[config.mk]
export PLATFORM = ihp-sg13g2
export DESIGN_NAME = packet_transmitter
export DESIGN_NICKNAME = d
export VERILOG_FILES = /design/src/rtl/pkt_pkg.sv /design/src/rtl/pkt_checksum.sv /design/src/rtl/packet_transmitter.sv
export SDC_FILE = /design/constraint.sdc
export NUM_CORES = 1
export LEC_CHECK = 0
export ABC_AREA = 1
export BUFFER_PORTS_ARGS = -buffer_cell sg13g2_buf_2
export CORE_ASPECT_RATIO = 1.75
export CORE_MARGIN = 24
export CORE_UTILIZATION = 61
export CTS_BUF_LIST = sg13g2_buf_4
export CTS_CLUSTER_DIAMETER = 150
export CTS_CLUSTER_SIZE = 4
export DETAILED_ROUTE_END_ITERATION = 12
export PLACE_DENSITY = 0.95
export SKIP_CTS_REPAIR_TIMING = 1
export SLEW_MARGIN = 20
export SYNTH_ARGS = -nofsm -noshare
export SYNTH_HDL_FRONTEND = slang
export SYNTH_SLANG_ARGS = --single-unit
[constraint.sdc]
create_clock -name clk -period 4.85 [get_ports clk]
set_clock_uncertainty 0.05 [all_clocks]
set_input_delay 0.2425 -clock clk [delete_from_list [all_inputs] [get_ports clk]]
set_output_delay 0.2425 -clock clk [all_outputs]
set_load 0.01 [all_outputs]
[src/rtl/pkt_pkg.sv]
// Shared packet-format definitions for the packet transmitter and receiver.
// Holds the framing constants and the common state encoding.
package pkt_pkg;

    localparam logic [7:0] HEADER_BYTE_DEFAULT = 8'hAA;
    localparam int         PKT_LEN             = 18;
    // Header and checksum take the two framing bytes around the payload.
    localparam int         PAYLOAD_LEN_DEFAULT = PKT_LEN - 2;

    typedef enum logic [1:0] {
        IDLE     = 2'd0,
        HEADER   = 2'd1,
        PAYLOAD  = 2'd2,
        CHECKSUM = 2'd3
    } pkt_state_t;

endpackage

[src/rtl/pkt_checksum.sv]
// Byte-wide XOR accumulator shared by the packet transmitter and receiver.
// A clear takes priority over folding in a byte on the same cycle.
module pkt_checksum (
    input  logic       clk,
    input  logic       rst,
    input  logic       clr,
    input  logic       en,
    input  logic [7:0] byte_in,
    output logic [7:0] sum
);

    always_ff @(posedge clk) begin
        if (!rst) begin
            sum <= 8'h00;
        end else if (clr) begin
            sum <= 8'h00;
        end else if (en) begin
            sum <= sum ^ byte_in;
        end
    end

endmodule

[src/rtl/packet_transmitter.sv]
// Serialises a parallel payload into header, payload (MSB byte first) and
// XOR checksum bytes over a valid/ready byte interface.
//
// state    | meaning
// ---------+-----------------------------------------------------------
// IDLE     | pkt_ready high, waiting for pkt_valid; tx_valid low
// HEADER   | presenting HEADER_BYTE until the sink takes it
// PAYLOAD  | presenting payload byte <index>, MSB byte first
// CHECKSUM | presenting the XOR of all payload bytes
module packet_transmitter
    import pkt_pkg::*;
#(
    parameter logic [7:0] HEADER_BYTE = HEADER_BYTE_DEFAULT,
    parameter int         PAYLOAD_LEN = PAYLOAD_LEN_DEFAULT
) (
    input  logic                     clk,
    input  logic                     rst,
    input  logic [8*PAYLOAD_LEN-1:0] pkt_data,
    input  logic                     pkt_valid,
    output logic                     pkt_ready,
    output logic [7:0]               tx_byte,
    output logic                     tx_valid,
    input  logic                     tx_ready,
    output logic                     pkt_done,
    output logic [15:0]              sent_count
);

    localparam int               IDX_W    = (PAYLOAD_LEN > 1) ? $clog2(PAYLOAD_LEN) : 1;
    localparam logic [IDX_W-1:0] LAST_IDX = IDX_W'(PAYLOAD_LEN - 1);

    pkt_state_t               state;
    pkt_state_t               state_next;
    logic [8*PAYLOAD_LEN-1:0] payload_reg;
    logic [IDX_W-1:0]         index;
    logic [7:0]               cur_payload_byte;
    logic [7:0]               csum;
    logic                     accept;
    logic                     payload_take;
    logic                     csum_take;

    // The payload register shifts left as bytes leave, so the current byte
    // is always the top one and matches payload byte <index>.
    assign cur_payload_byte = payload_reg[8*PAYLOAD_LEN-1 -: 8];

    assign accept       = (state == IDLE) && pkt_valid;
    assign payload_take = (state == PAYLOAD) && tx_ready;
    assign csum_take    = (state == CHECKSUM) && tx_ready;

    always_comb begin
        state_next = state;
        pkt_ready  = 1'b0;
        tx_valid   = 1'b0;
        tx_byte    = 8'h00;
        unique case (state)
            IDLE: begin
                pkt_ready = 1'b1;
                if (pkt_valid) begin
                    state_next = HEADER;
                end
            end
            HEADER: begin
                tx_valid = 1'b1;
                tx_byte  = HEADER_BYTE;
                if (tx_ready) begin
                    state_next = PAYLOAD;
                end
            end
            PAYLOAD: begin
                tx_valid = 1'b1;
                tx_byte  = cur_payload_byte;
                if (tx_ready && (index == LAST_IDX)) begin
                    state_next = CHECKSUM;
                end
            end
            CHECKSUM: begin
                tx_valid = 1'b1;
                tx_byte  = csum;
                if (tx_ready) begin
                    state_next = IDLE;
                end
            end
            default: begin
                state_next = IDLE;
            end
        endcase
    end

    always_ff @(posedge clk) begin
        if (!rst) begin
            state <= IDLE;
        end else begin
            state <= state_next;
        end
    end

    always_ff @(posedge clk) begin
        if (!rst) begin
            payload_reg <= '0;
            index       <= '0;
        end else if (accept) begin
            payload_reg <= pkt_data;
            index       <= '0;
        end else if (payload_take) begin
            payload_reg <= payload_reg << 8;
            index       <= (index == LAST_IDX) ? '0 : index + 1'b1;
        end
    end

    always_ff @(posedge clk) begin
        if (!rst) begin
            pkt_done   <= 1'b0;
            sent_count <= 16'h0000;
        end else begin
            pkt_done <= csum_take;
            if (csum_take) begin
                sent_count <= sent_count + 16'd1;
            end
        end
    end

    pkt_checksum u_checksum (
        .clk     (clk),
        .rst     (rst),
        .clr     (accept),
        .en      (payload_take),
        .byte_in (cur_payload_byte),
        .sum     (csum)
    );

endmodule

Yosys cells after proc, flatten, opt, wreduce, memory -nomap -nowiden
Index checks and enable logic that the tools add are counted.
Word-level totals
  register bits: 159
  bits of input ports: 132
  word-level logic and storage cells: 38
Cells by class
  add/subtract/negate cells: 2
  equality and inequality tests: 8
  muxes and demuxes: 11
  bitwise operators: 2
  reductions and logical operators: 9
Operators with widths (number)
  $mux 128: 2
  $pmux 8 s3: 1
  $add 16x1->16 const B: 1
  $mux 2: 4
  $pmux 2 s4: 1
  $xor 8x8->8: 1
  $ne 2x2->1 const B: 3
  $add 4x1->4 const B: 1
  $eq 2x2->1 const B: 2
  $eq 4x4->1 const B: 1
  $logic_and 1x1->1: 4
  $mux 4: 1
  $reduce_and 4->1: 1
  $reduce_or 3->1: 1
  $eq 2x1->1 const B: 1
  $logic_not 2->1: 1
  $mux 1: 2
  $ne 2x1->1 const B: 1
  $reduce_bool 2->1: 1
  $reduce_or 2->1: 1
  $not 1->1: 1

Longest topological paths before layout
Gate-level depths: netlist of the first run.
  word-level depth: 4
  depth in mapped cells: 13
  depth with buffers taken out: 12

Cells and area by module
Synthesis of the first run repeated with hierarchy kept, for this count alone.
Unflattened totals
  cells, all modules: 891
  area, all modules: 14442.1 um^2
By module, submodules not included
  packet_transmitter: times used 1, cells an instance 840, area an instance 13643.8 um^2
  pkt_checksum: times used 1, cells an instance 51, area an instance 798.3 um^2

Worst setup path before layout of the first run
No wires, ideal clock.
  path kind: register to register
  start: register state[1]
  end: register sent_count[15]
  arrival: 1368 ps
  path slack: 3313 ps
  stages on the path, launching flop included: 11
  buffers on the path: 1
  cells stage by stage: dfrbpq_1 -> buf_16 -> nand3_1 -> nor2_2 -> nand4_1 -> nor3_2 -> nand4_1 -> nor3_2 -> nand2_2 -> nand2b_2 -> nor2b_2
Between the ends
  longest elaborated chain between the ends: 2
RTL lines
  from (decl): RTL line packet_transmitter.sv:31  | pkt_state_t state;
  from (signal assigned): RTL line packet_transmitter.sv:92  | state <= state_next;
  $eq 2x2->1: RTL line packet_transmitter.sv:47  | assign csum_take = (state == CHECKSUM) && tx_ready;
  $logic_and 1x1->1: RTL line packet_transmitter.sv:47
  to (signal assigned): RTL line packet_transmitter.sv:116  | sent_count <= sent_count + 16'd1;
  to (decl): RTL line packet_transmitter.sv:25  | output logic [15:0] sent_count
Every way passes these cells.
A chain may end at the register's enable or synchronous reset.

Final worst setup path of the first run
  start: register state[0]
  end: register payload_reg[37]
Between the ends
  longest elaborated chain between the ends: 3
  elaborated cells between the ends (all ways): 6
  those cells by class: eq/ne: 1; mux: 1; reduce/logical: 4
RTL lines
  $eq 2x2->1 or $logic_not 2->1 (tied branches): RTL line packet_transmitter.sv:46, packet_transmitter.sv:45
  $logic_and 1x1->1 (on tied branches): RTL line packet_transmitter.sv:46, packet_transmitter.sv:45
  $reduce_bool 2->1 (no line) or $mux 128 (tied branches)
  to (signal assigned): RTL line packet_transmitter.sv:101  | payload_reg <= pkt_data;
  to (signal assigned): RTL line packet_transmitter.sv:104  | payload_reg <= payload_reg << 8;
  to (decl): RTL line packet_transmitter.sv:33  | logic [8*PAYLOAD_LEN-1:0] payload_reg;
Several ways; a longest one is shown, not always the timed one.

==> results.md, run 1 <==
- DP Wirelength: 25.5 mm
- Average instance area after synthesis: 16.3 um2
- Status: finished, violations left
- Inserted Diodes: 0
- Yosys warns: 1
- H-tree depth: 5
- Tot GR Track Use: 10.9%
- Top cells by count, synth: dfrbpq_1 (159), nand2_1 (141), o21ai_1 (129)
- Iter 0 DRT Violations: 688
- Number of max-cap violations: 0
- Achievable Freq: 452 MHz
- Post-synthesis register bit count: 159
- Relative slew margins: 89.8%
- Cells along the critical path: nor2_1 > nand2_1 > inv_1 > buf_1 > buf_1 > buf_1 > buf_1 > buf_1 > a21o_1 > o21ai_1 > a21oi_1
- Post-synth cell types: 25
- Post-DRT Antenna Nets: 0
- Startpoint types: flip-flop
- Critical path depth: 11
- Worst-skew pair later-pin latency: 0.39 ns
- Multi-input gate area: 0.00576 mm2
- Number of global-route vias before repair: 7415
- Die Y: 251 um
- Layout fillers: 893
- Leakage: 412 nW
- Setup-failing EPs final: 0
- Setup WS pre-CTS: 2.74 ns
- Failing checks: fanout limit
- RR Endpoint: payload_reg[37]
- Largest net degree at the start of global routing: 17
- Final Critical Period: 2.21 ns
- WL/cell: 26.3 um
- Setup slack, reg-to-reg: 2.64 ns
- CTS Buf Count: 49
- IO Count: 159
- Die Wd: 164 um
- Slowest cell delay on critical path: 0.23 ns
- Final Max Tran Viols: 0
- Worst Setup SP: state[0]
- Critical path's slowest cell: dfrbpq_1
- Top post-synthesis cells by area: dfrbpq_1 (54%), a21o_1 (10%), o21ai_1 (8.2%)
- Sequential share of the synthesized area: 54.5%
- DRT Pass-1 Iters: 5
- R2R Path Start: state[0]
- Remaining DRCs: 0
- Crit path kind: reg2reg
- Core area: 0.0227 mm2
- Crit. End Element: flip-flop
- Root Buffer: buf_4
- Share of cells above drive strength 1: 16.6%
- Total grt overflow: 0
- Clk sinks: 159
- Global-route wire length before repair: 50.6 mm
- Well Taps: 0
- Final hold violations: 0
- Gate Count Post-Synth: 878
- Tightest Pin Transition: 0.255 ns
- Fin worst setup slack: 2.64 ns
- Nets: 1421
- WP buf/inv: 6
- Most frequent cell on the critical path: buf_1
- Cell family with most CP delay: buffers and inverters
- Min Hold Slack: 0.0352 ns
- Final Cell Area: 0.0180 mm2
- GPL Wtd Cong: 0.575
- Total Wirelength: 33.9 mm
- WP data required: 5.05 ns
- Pins over their fanout limit: 1
- Initial Util: 62.9%
- Initial antenna violation count: 0
- Pwr Density: 173 mW/mm2
- Synthesized area: 0.0143 mm2
- Share of the synthesized area in the top cell type: 54.5%
- CTS clock-pin slew for the worst setup and hold paths: 0.04 ns
- Synth area leader: dfrbpq_1
- I/O Buffers: 158
- Vias per cell: 6.01
- Peak VDD IR: 0.00251 V
- Clock buffer depth: 3
- Die area: 0.0410 mm2
- CP Capture Point: payload_reg[37]
- Max reg flops: 128
- Top_reg_cell synth: dfrbpq_1
- Reg2Reg Depth: 11
- Crit-path max FO: 8
- Setup_tns: 0 ns
- Area growth, synth to finish: 25.7%
- Cell Rows: 52
- Worst Path Arrival: 2.41 ns
- Most numerous cell in the Yosys netlist: dfrbpq_1
- Tcrit/Tclk final: 45.7%
- Vias: 7736
- TritonCTS clock tree: built
- RSZ-0062 raised after global routing: false
- Worst hold path class: in2reg
- Reg area: 0.00779 mm2
- DP Area: 0.0171 mm2
kinds of logic after synthesis:
family                    count (synthesis)  share of synthesized area (%)
AOI/OAI and AO/OA                       389                           27.9
and+or+nand+nor                         225                           12.3
DFF                                     159                           54.5
buffers and inverters                   103                           5.23
xor gates and xnor gates                  1                          0.102
other                                     1                         0.0508
power breakdown:
part | switching, W | total [W] | internal, W
clock network | 0.000335 | 0.000705 | 0.000370
registers | 0.0000503 | 0.00199 | 0.00194
logic | 0.000252 | 0.000417 | 0.000164
metrics by stage:
step / power (W) / cells / util, %
after global placement: 0.00238 / 1225 / 75.0
after floorplan: 0.00225 / 1036 / -
after global routing: 0.00321 / 1288 / 79.1
after CTS: 0.00309 / 1275 / 78.1
final: 0.00311 / 1288 / 79.1
after detailed placement: 0.00240 / 1225 / 75.0
cell type report:
type                            instances  area share, %
Clock inverter                          1         0.0303
Tie cell                              159           6.42
Sequential cell                       159           43.3
Multi-Input combinational cell        615           32.0
Clock buffer                           49           3.96
Inverter                               30          0.908
Timing Repair Buffer                  275           13.4
metal layers:
metal,GRT usage (%),wire length [um],vias to the layer above
Metal5,0,16,-
Metal4,0.538,2350,6
Metal3,15.5,13900,393
Metal2,28.9,17600,3506
Metal1,-,-,3831
cells in the final DEF (no fill, tap or decap):
cell and n:
dlygate4sd3_1 13, nand2_1 141, nor3_2 2, a21o_1 118, nand4_1 3, nor3_1 24
a21oi_1 128, nor2_1 39, nand2b_2 1, nand3_1 3, buf_2 158, a221oi_1 1
nand2_2 1, tiehi 159, buf_1 104, nor2_2 2, a22oi_1 13, xor2_1 1
and2_1 2, and3_1 2, dfrbpq_1 159, nor2b_1 4, buf_4 49, o21ai_1 129
inv_1 31, nor2b_2 1
worst register-to-register path: stages, from the launching register on:
cell and delay (ns):
dfrbpq_1 0.23, nor2_1 0.22, nand2_1 0.20, inv_1 0.23, buf_1 0.21, buf_1 0.17, buf_1 0.14, buf_1 0.17
buf_1 0.20, a21o_1 0.11, o21ai_1 0.05, a21oi_1 0.09
worst min path at each step:
stage / slack (ns) / startpoint / to / depth (start not counted)
3_5_place_dp: 0.25 / payload_reg[114] / payload_reg[114] / 2
2_1_floorplan: 0.23 / u_checksum.sum[5] / u_checksum.sum[5] / 2
4_1_cts: -0.02 / pkt_data[5] / payload_reg[5] / 3
3_3_place_gp: 0.24 / u_checksum.sum[5] / u_checksum.sum[5] / 2
6_report: 0.04 / pkt_data[94] / payload_reg[94] / 3
5_1_grt: -0.005 / pkt_data[120] / payload_reg[120] / 3
Power figures use the tool's default switching activity.
==> run 2: changes to the inputs <==
- CORE_UTILIZATION: 61 -> 52
- PLACE_DENSITY: 0.95 -> 0.91
- clock period: 4.85 -> 1.9 ns (I/O delays scaled with it)
==> run 2 against run 1 <==
Net effect: the run still ends with fanout limit unresolved; sequential share of layout area shrank 4.5 points; sequential cell count unchanged; global-route usage shrank 1.6 points; wire length rose by 28%; register-to-register slack worse by 2.5 ns; total power rose to 2.6 times the previous value; hold slack improved by 0.083 ns; critical path type unchanged; largest cell class unchanged.
==> results.md, run 2 (synthesis results as in run 1) <==
- Status: finished, violations left (unchanged)
- Failing checks: fanout limit (unchanged)
- Psw: 0.00178 W (was 0.000638 W)
- IO Count: 159 (unchanged)
- Global-route wire length before repair: 50.1 mm (was 50.6 mm)
- Slowest cell delay on critical path: 0.25 ns (was 0.23 ns)
- Reg2Reg Depth: 10 (was 11)
- Initial Util: 53.0% (was 62.9%)
- Vias: 8981 (was 7736)
- Peak VDD IR: 0.00686 V (was 0.00251 V)
- Die Y: 267 um (was 251 um)
- Tightest Pin Transition: 0.266 ns (was 0.255 ns)
- CTS Buf Count: 49 (unchanged)
- Vias per cell: 6.30 (was 6.01)
- Cells along the critical path: nand3_1 > nor2_2 > nand4_1 > nor3_2 > nand4_1 > buf_2 > nor3_2 > nand2_2 > nand2b_2 > nor2b_2 (was nor2_1 > nand2_1 > inv_1 > buf_1 > buf_1 > buf_1 > buf_1 > buf_1 > a21o_1 > o21ai_1 > a21oi_1)
- Root Buffer: buf_4 (unchanged)
- Crit path kind: reg2reg (unchanged)
- GPL Wtd Cong: 0.553 (was 0.575)
- Area growth, synth to finish: 40.3% (was 25.7%)
- Setup WS pre-CTS: 0.198 ns (was 2.74 ns)
- Core area: 0.0270 mm2 (was 0.0227 mm2)
- Worst Path Arrival: 1.98 ns (was 2.41 ns)
- Final Max Tran Viols: 0 (unchanged)
- Worst-skew pair later-pin latency: 0.39 ns (about the same)
- Commonest non-fill, non-tap cell in the layout: buf_2
- Final Critical Period: 1.76 ns (was 2.21 ns)
- Clk sinks: 159 (unchanged)
- Sw frac: 21.6% (was 20.5%)
- Die Wd: 173 um (was 164 um)
- Initial antenna violation count: 0 (unchanged)
- Post-DRT Antenna Nets: 0 (unchanged)
- Hold Path Depth: 5 (was 3)
- Final hold violations: 0 (unchanged)
- Cell Rows: 57 (was 52)
- Nets: 1558 (was 1421)
- Crit. End Element: flip-flop (unchanged)
- Fin worst setup slack: 0.135 ns (was 2.64 ns)
- Total grt overflow: 0 (unchanged)
- Remaining DRCs: 0 (unchanged)
- Logic pwr share: 15.9% (was 13.4%)
- Crit-path max FO: 7 (was 8)
- Share of cells above drive strength 1: 15.9% (was 16.6%)
- Pins over their fanout limit: 1 (unchanged)
- Die area: 0.0464 mm2 (was 0.0410 mm2)
- DRT Pass-1 Iters: 5 (unchanged)
- Layout Cells excl Fill: 1425 (was 1288)
- TritonCTS clock tree: built (unchanged)
- DP Area: 0.0172 mm2 (was 0.0171 mm2)
- CTS clock-pin slew for the worst setup and hold paths: 0.05 ns (was 0.04 ns)
- WL/cell: 30.3 um (was 26.3 um)
- Number of max-cap violations: 0 (unchanged)
- Total Wirelength: 43.2 mm (was 33.9 mm)
- Final Cell Area: 0.0201 mm2 (was 0.0180 mm2)
- Tot GR Track Use: 9.25% (was 10.9%)
- Clock power frac: 22.4% (was 22.7%)
- I/O Buffers: 158 (unchanged)
- Dpl cells: 1244 (was 1225)
- Pwr Density: 410 mW/mm2 (was 173 mW/mm2)
- Setup-failing EPs final: 0 (unchanged)
- Clock buffer depth: 3 (unchanged)
- Commonest non-fill, non-tap cells in the layout: buf_2 (171), dfrbpq_1 (159), tiehi (159) (was dfrbpq_1 (159), tiehi (159), buf_2 (158))
- DP Wirelength: 25.7 mm (was 25.5 mm)
- Sequential power share: 61.8% (was 63.9%)
- H-tree depth: 5 (unchanged)
- Leakage: 601 nW (was 412 nW)
- Critical path's slowest cell: dfrbpq_1 (unchanged)
- Iter 0 DRT Violations: 794 (was 688)
- Startpoint types: flip-flop (unchanged)
- Number of global-route vias before repair: 7572 (was 7415)
- Largest net degree at the start of global routing: 17 (unchanged)
- Well Taps: 0 (unchanged)
- Pint: 0.00646 W (was 0.00247 W)
- Inserted Diodes: 0 (unchanged)
- Max reg flops: 128 (unchanged)
- Achievable Freq: 567 MHz (was 452 MHz)
- Relative slew margins: 89.4% (was 89.8%)
- WP data required: 2.11 ns (was 5.05 ns)
- Worst hold path class: in2reg (unchanged)
- Tcrit/Tclk final: 92.9% (was 45.7%)
[run 2: changes by cell type in the layout (fill, tap and decap cells not counted)]
cell,before,now
dlygate4sd3_1,13,130
buf_1,104,111
buf_2,158,171
[run 2: per-layer routing]
| metal | up-vias | track usage, % | routed length [um] |
|---|---|---|---|
| Metal2 | 4228 | 24.3 | 22500 |
| Metal5 | - | 0 | 36 |
| Metal1 | 4105 | - | - |
| Metal4 | 6 | 0.161 | 4700 |
| Metal3 | 642 | 13.7 | 16000 |
[run 2: worst paths after layout]
check                                      from               end  slack [ns]
worst min register to register  payload_reg[81]   payload_reg[81]        0.26
worst min-delay path                  pkt_valid  payload_reg[122]        0.12
worst max register to register         state[0]    sent_count[15]        0.14
worst max-delay path                   state[0]    sent_count[15]        0.14
[run 2: power by group through the flow]
stage / registers (W) / logic (W) / clock network (W)
detailed placement: 0.00512 / 0.00102 / 0
CTS: 0.00507 / 0.00103 / 0.00181
global route: 0.00510 / 0.00141 / 0.00197
floorplan: 0.00507 / 0.000673 / 0
global placement: 0.00511 / 0.000989 / 0
finish: 0.00508 / 0.00131 / 0.00184
[run 2: stage by stage]
stage	TNS (ns)	util (%)	hold WS, ns	power (W)
2_1_floorplan	0	-	0.173	0.00575
3_3_place_gp	0	63.8	0.238	0.00610
3_5_place_dp	0	63.8	0.245	0.00614
4_1_cts	0	66.4	-0.155	0.00790
5_1_grt	-0.0110	74.3	0.110	0.00849
6_report	0	74.3	0.118	0.00823
[run 2: cell type report]
class                   instances  area, um2
tie cells                     159       1150
clock inverters                 1       5.44
inverters                      30        163
flip-flops and latches        159       7790
clock buffers                  49        711
multi-input cells             615       5760
repair buffers                412       4480
fillers                      1039       6930
[run 2: critical path: cells and delay by family (launching register included)]
kind          cells  cell delay (ns)
simple gates      9             1.23
flops             1             0.25
buf+inv           1             0.12
==> run 3: changes to the inputs <==
- PLACE_DENSITY: 0.91 -> 0.78
==> run 3 against run 2 <==
Net effect: the flow still finishes with violations (fanout limit); hold slack better by 0.069 ns; critical path type unchanged; total power is 1.7% lower; wire length down 15%; combinational power decreased by 6%; sequential power about the same; cell area grew 0.31%; cell count rose by 0.49%; critical endpoint unchanged; clock-buffer cell count unchanged; via count fell by 8.5%.
==> results.md, run 3 (synthesis results as in run 1) <==
- Die Y: 267 um (unchanged)
- Area growth, synth to finish: 40.7% (was 40.3%)
- Share of cells above drive strength 1: 15.9% (about the same)
- Final hold violations: 0 (unchanged)
- Well Taps: 0 (unchanged)
- Worst hold path class: in2reg (unchanged)
- Die area: 0.0464 mm2 (unchanged)
- Root Buffer: buf_4 (unchanged)
- Setup slack, reg-to-reg: 0.05 ns (was 0.14 ns)
- Post-DRT Antenna Nets: 0 (unchanged)
- DRT Pass-1 Iters: 5 (unchanged)
- Pins over their fanout limit: 1 (unchanged)
- Initial antenna violation count: 0 (unchanged)
- Min Hold Slack: 0.187 ns (was 0.118 ns)
- TritonCTS clock tree: built (unchanged)
- H-tree depth: 5 (unchanged)
- Peak VDD IR: 0.00537 V (was 0.00686 V)
- Vias per cell: 5.74 (was 6.30)
- Remaining DRCs: 0 (unchanged)
- I/O Buffers: 158 (unchanged)
- WP data required: 2.11 ns (about the same)
- Tot GR Track Use: 8.93% (was 9.25%)
- Inserted Diodes: 0 (unchanged)
- Total grt overflow: 0 (unchanged)
- Startpoint types: flip-flop (unchanged)
- Crit. End Element: flip-flop (unchanged)
- Die Wd: 173 um (unchanged)
- Clock buffer depth: 3 (unchanged)
- CTS clock-pin slew for the worst setup and hold paths: 0.04 ns (was 0.05 ns)
- Max reg flops: 128 (unchanged)
- Setup-failing EPs final: 0 (unchanged)
- Relative slew margins: 91.6% (was 89.4%)
- Failing checks: fanout limit (unchanged)
- R2R Path Start: state[0] (unchanged)
- Number of max-cap violations: 0 (unchanged)
- Critical path's slowest cell: nand4_1 (was dfrbpq_1)
- Setup WS pre-CTS: 0.0948 ns (was 0.198 ns)
- Reg2Reg Depth: 10 (unchanged)
- Tightest Pin Transition: 0.210 ns (was 0.266 ns)
- Largest net degree at the start of global routing: 17 (unchanged)
- GPL Wtd Cong: 0.542 (was 0.553)
- Iter 0 DRT Violations: 654 (was 794)
- Crit-path max FO: 7 (unchanged)
- Fin util: 74.5% (was 74.3%)
- WL/cell: 25.5 um (was 30.3 um)
- Leakage: 574 nW (was 601 nW)
- Worst-skew pair later-pin latency: 0.39 ns (about the same)
- Final Max Tran Viols: 0 (unchanged)
- Status: finished, violations left (unchanged)
- Vias: 8220 (was 8981)
- Commonest non-fill, non-tap cells in the layout: buf_2 (167), tiehi (159), dfrbpq_1 (158) (was buf_2 (171), dfrbpq_1 (159), tiehi (159))
- Global-route wire length before repair: 48.5 mm (was 50.1 mm)
- Initial Util: 53.0% (unchanged)
- Hold_sp: pkt_valid (unchanged)
- Slowest cell delay on critical path: 0.23 ns (was 0.25 ns)
- Worst Setup SP: state[0] (unchanged)
- Final Critical Period: 1.85 ns (was 1.76 ns)
- Core area: 0.0270 mm2 (unchanged)
- Commonest non-fill, non-tap cell in the layout: buf_2 (unchanged)
- Cells along the critical path: nand3_1 > nor2_2 > nand4_1 > nor3_2 > nand4_1 > buf_2 > nor3_2 > nand2_2 > nand2b_2 > nor2b_2 (unchanged)
- DP Wirelength: 24.9 mm (was 25.7 mm)
- CP Capture Point: sent_count[15] (unchanged)
- Setup_tns: 0 ns (unchanged)
- Achievable Freq: 542 MHz (was 567 MHz)
- Nets: 1565 (was 1558)
- RR Endpoint: sent_count[15] (unchanged)
- Cell Rows: 57 (unchanged)
- IO Count: 159 (unchanged)
- Multi-input gate area: 0.00576 mm2 (unchanged)
- Worst Path Arrival: 2.05 ns (was 1.98 ns)
- Number of global-route vias before repair: 7495 (was 7572)
- Tcrit/Tclk final: 97.1% (was 92.9%)
- Crit path kind: reg2reg (unchanged)
- Reg area: 0.00779 mm2 (about the same)
- Clk sinks: 159 (unchanged)
- Pwr Density: 402 mW/mm2 (was 410 mW/mm2)
- CTS Buf Count: 49 (unchanged)
- Fin worst setup slack: 0.0549 ns (was 0.135 ns)
- Total Wirelength: 36.6 mm (was 43.2 mm)
- Layout fillers: 1152 (was 1039)
## run 3: cell types whose count changed in the layout (fill, tap and decap cells not counted), sizes merged
cell  change
buf       +7
## run 3: how the worst min path moves through the flow
stage,end,slack [ns],depth (start not counted)
global placement,u_checksum.sum[5],0.24,2
floorplan,payload_reg[0],0.17,2
global route,payload_reg[122],0.19,5
detailed placement,payload_reg[70],0.24,2
finish,payload_reg[102],0.19,5
CTS,payload_reg[2],-0.16,3
## run 3: where the power goes
| group | total [W] | internal (W) | switching [W] |
|---|---|---|---|
| Clock | 0.00179 | 0.000943 | 0.000842 |
| Sequential | 0.00507 | 0.00495 | 0.000127 |
| Combinational | 0.00123 | 0.000567 | 0.000667 |
| Total | 0.00809 | 0.00646 | 0.00164 |
## run 3: final cells by class
type	count	share of cell area, %
clock buffer	49	3.53
clock inverter	1	0.0271
inverter	30	0.821
timing repair buffer	419	22.6
multi-input combinational	615	28.6
tie	159	5.73
sequential	159	38.7
## run 3: worst max-delay path: cells and delay by family, from the launching register on
| kind | cells | cell delay (ns) |
|---|---|---|
| simple gates | 9 | 1.32 |
| buf+inv | 1 | 0.14 |
| flops | 1 | 0.22 |
## run 3: per-stage QoR
step | std cells | total power [W] | instance area (um2)
2_1_floorplan | 1036 | 0.00575 | 15400
3_3_place_gp | 1244 | 0.00610 | 17200
3_5_place_dp | 1244 | 0.00613 | 17200
4_1_cts | 1294 | 0.00788 | 17900
5_1_grt | 1432 | 0.00840 | 20100
6_report | 1432 | 0.00809 | 20100
## run 3: routing by layer
metal	part of all wire, %	up-vias	GRT usage (%)	wire length (um)
Metal1	-	4115	-	-
Metal2	53	3724	23.5	19300
Metal3	39	376	13.3	14400
Metal4	7.6	5	0.0665	2780
Metal5	0.077	-	0	28
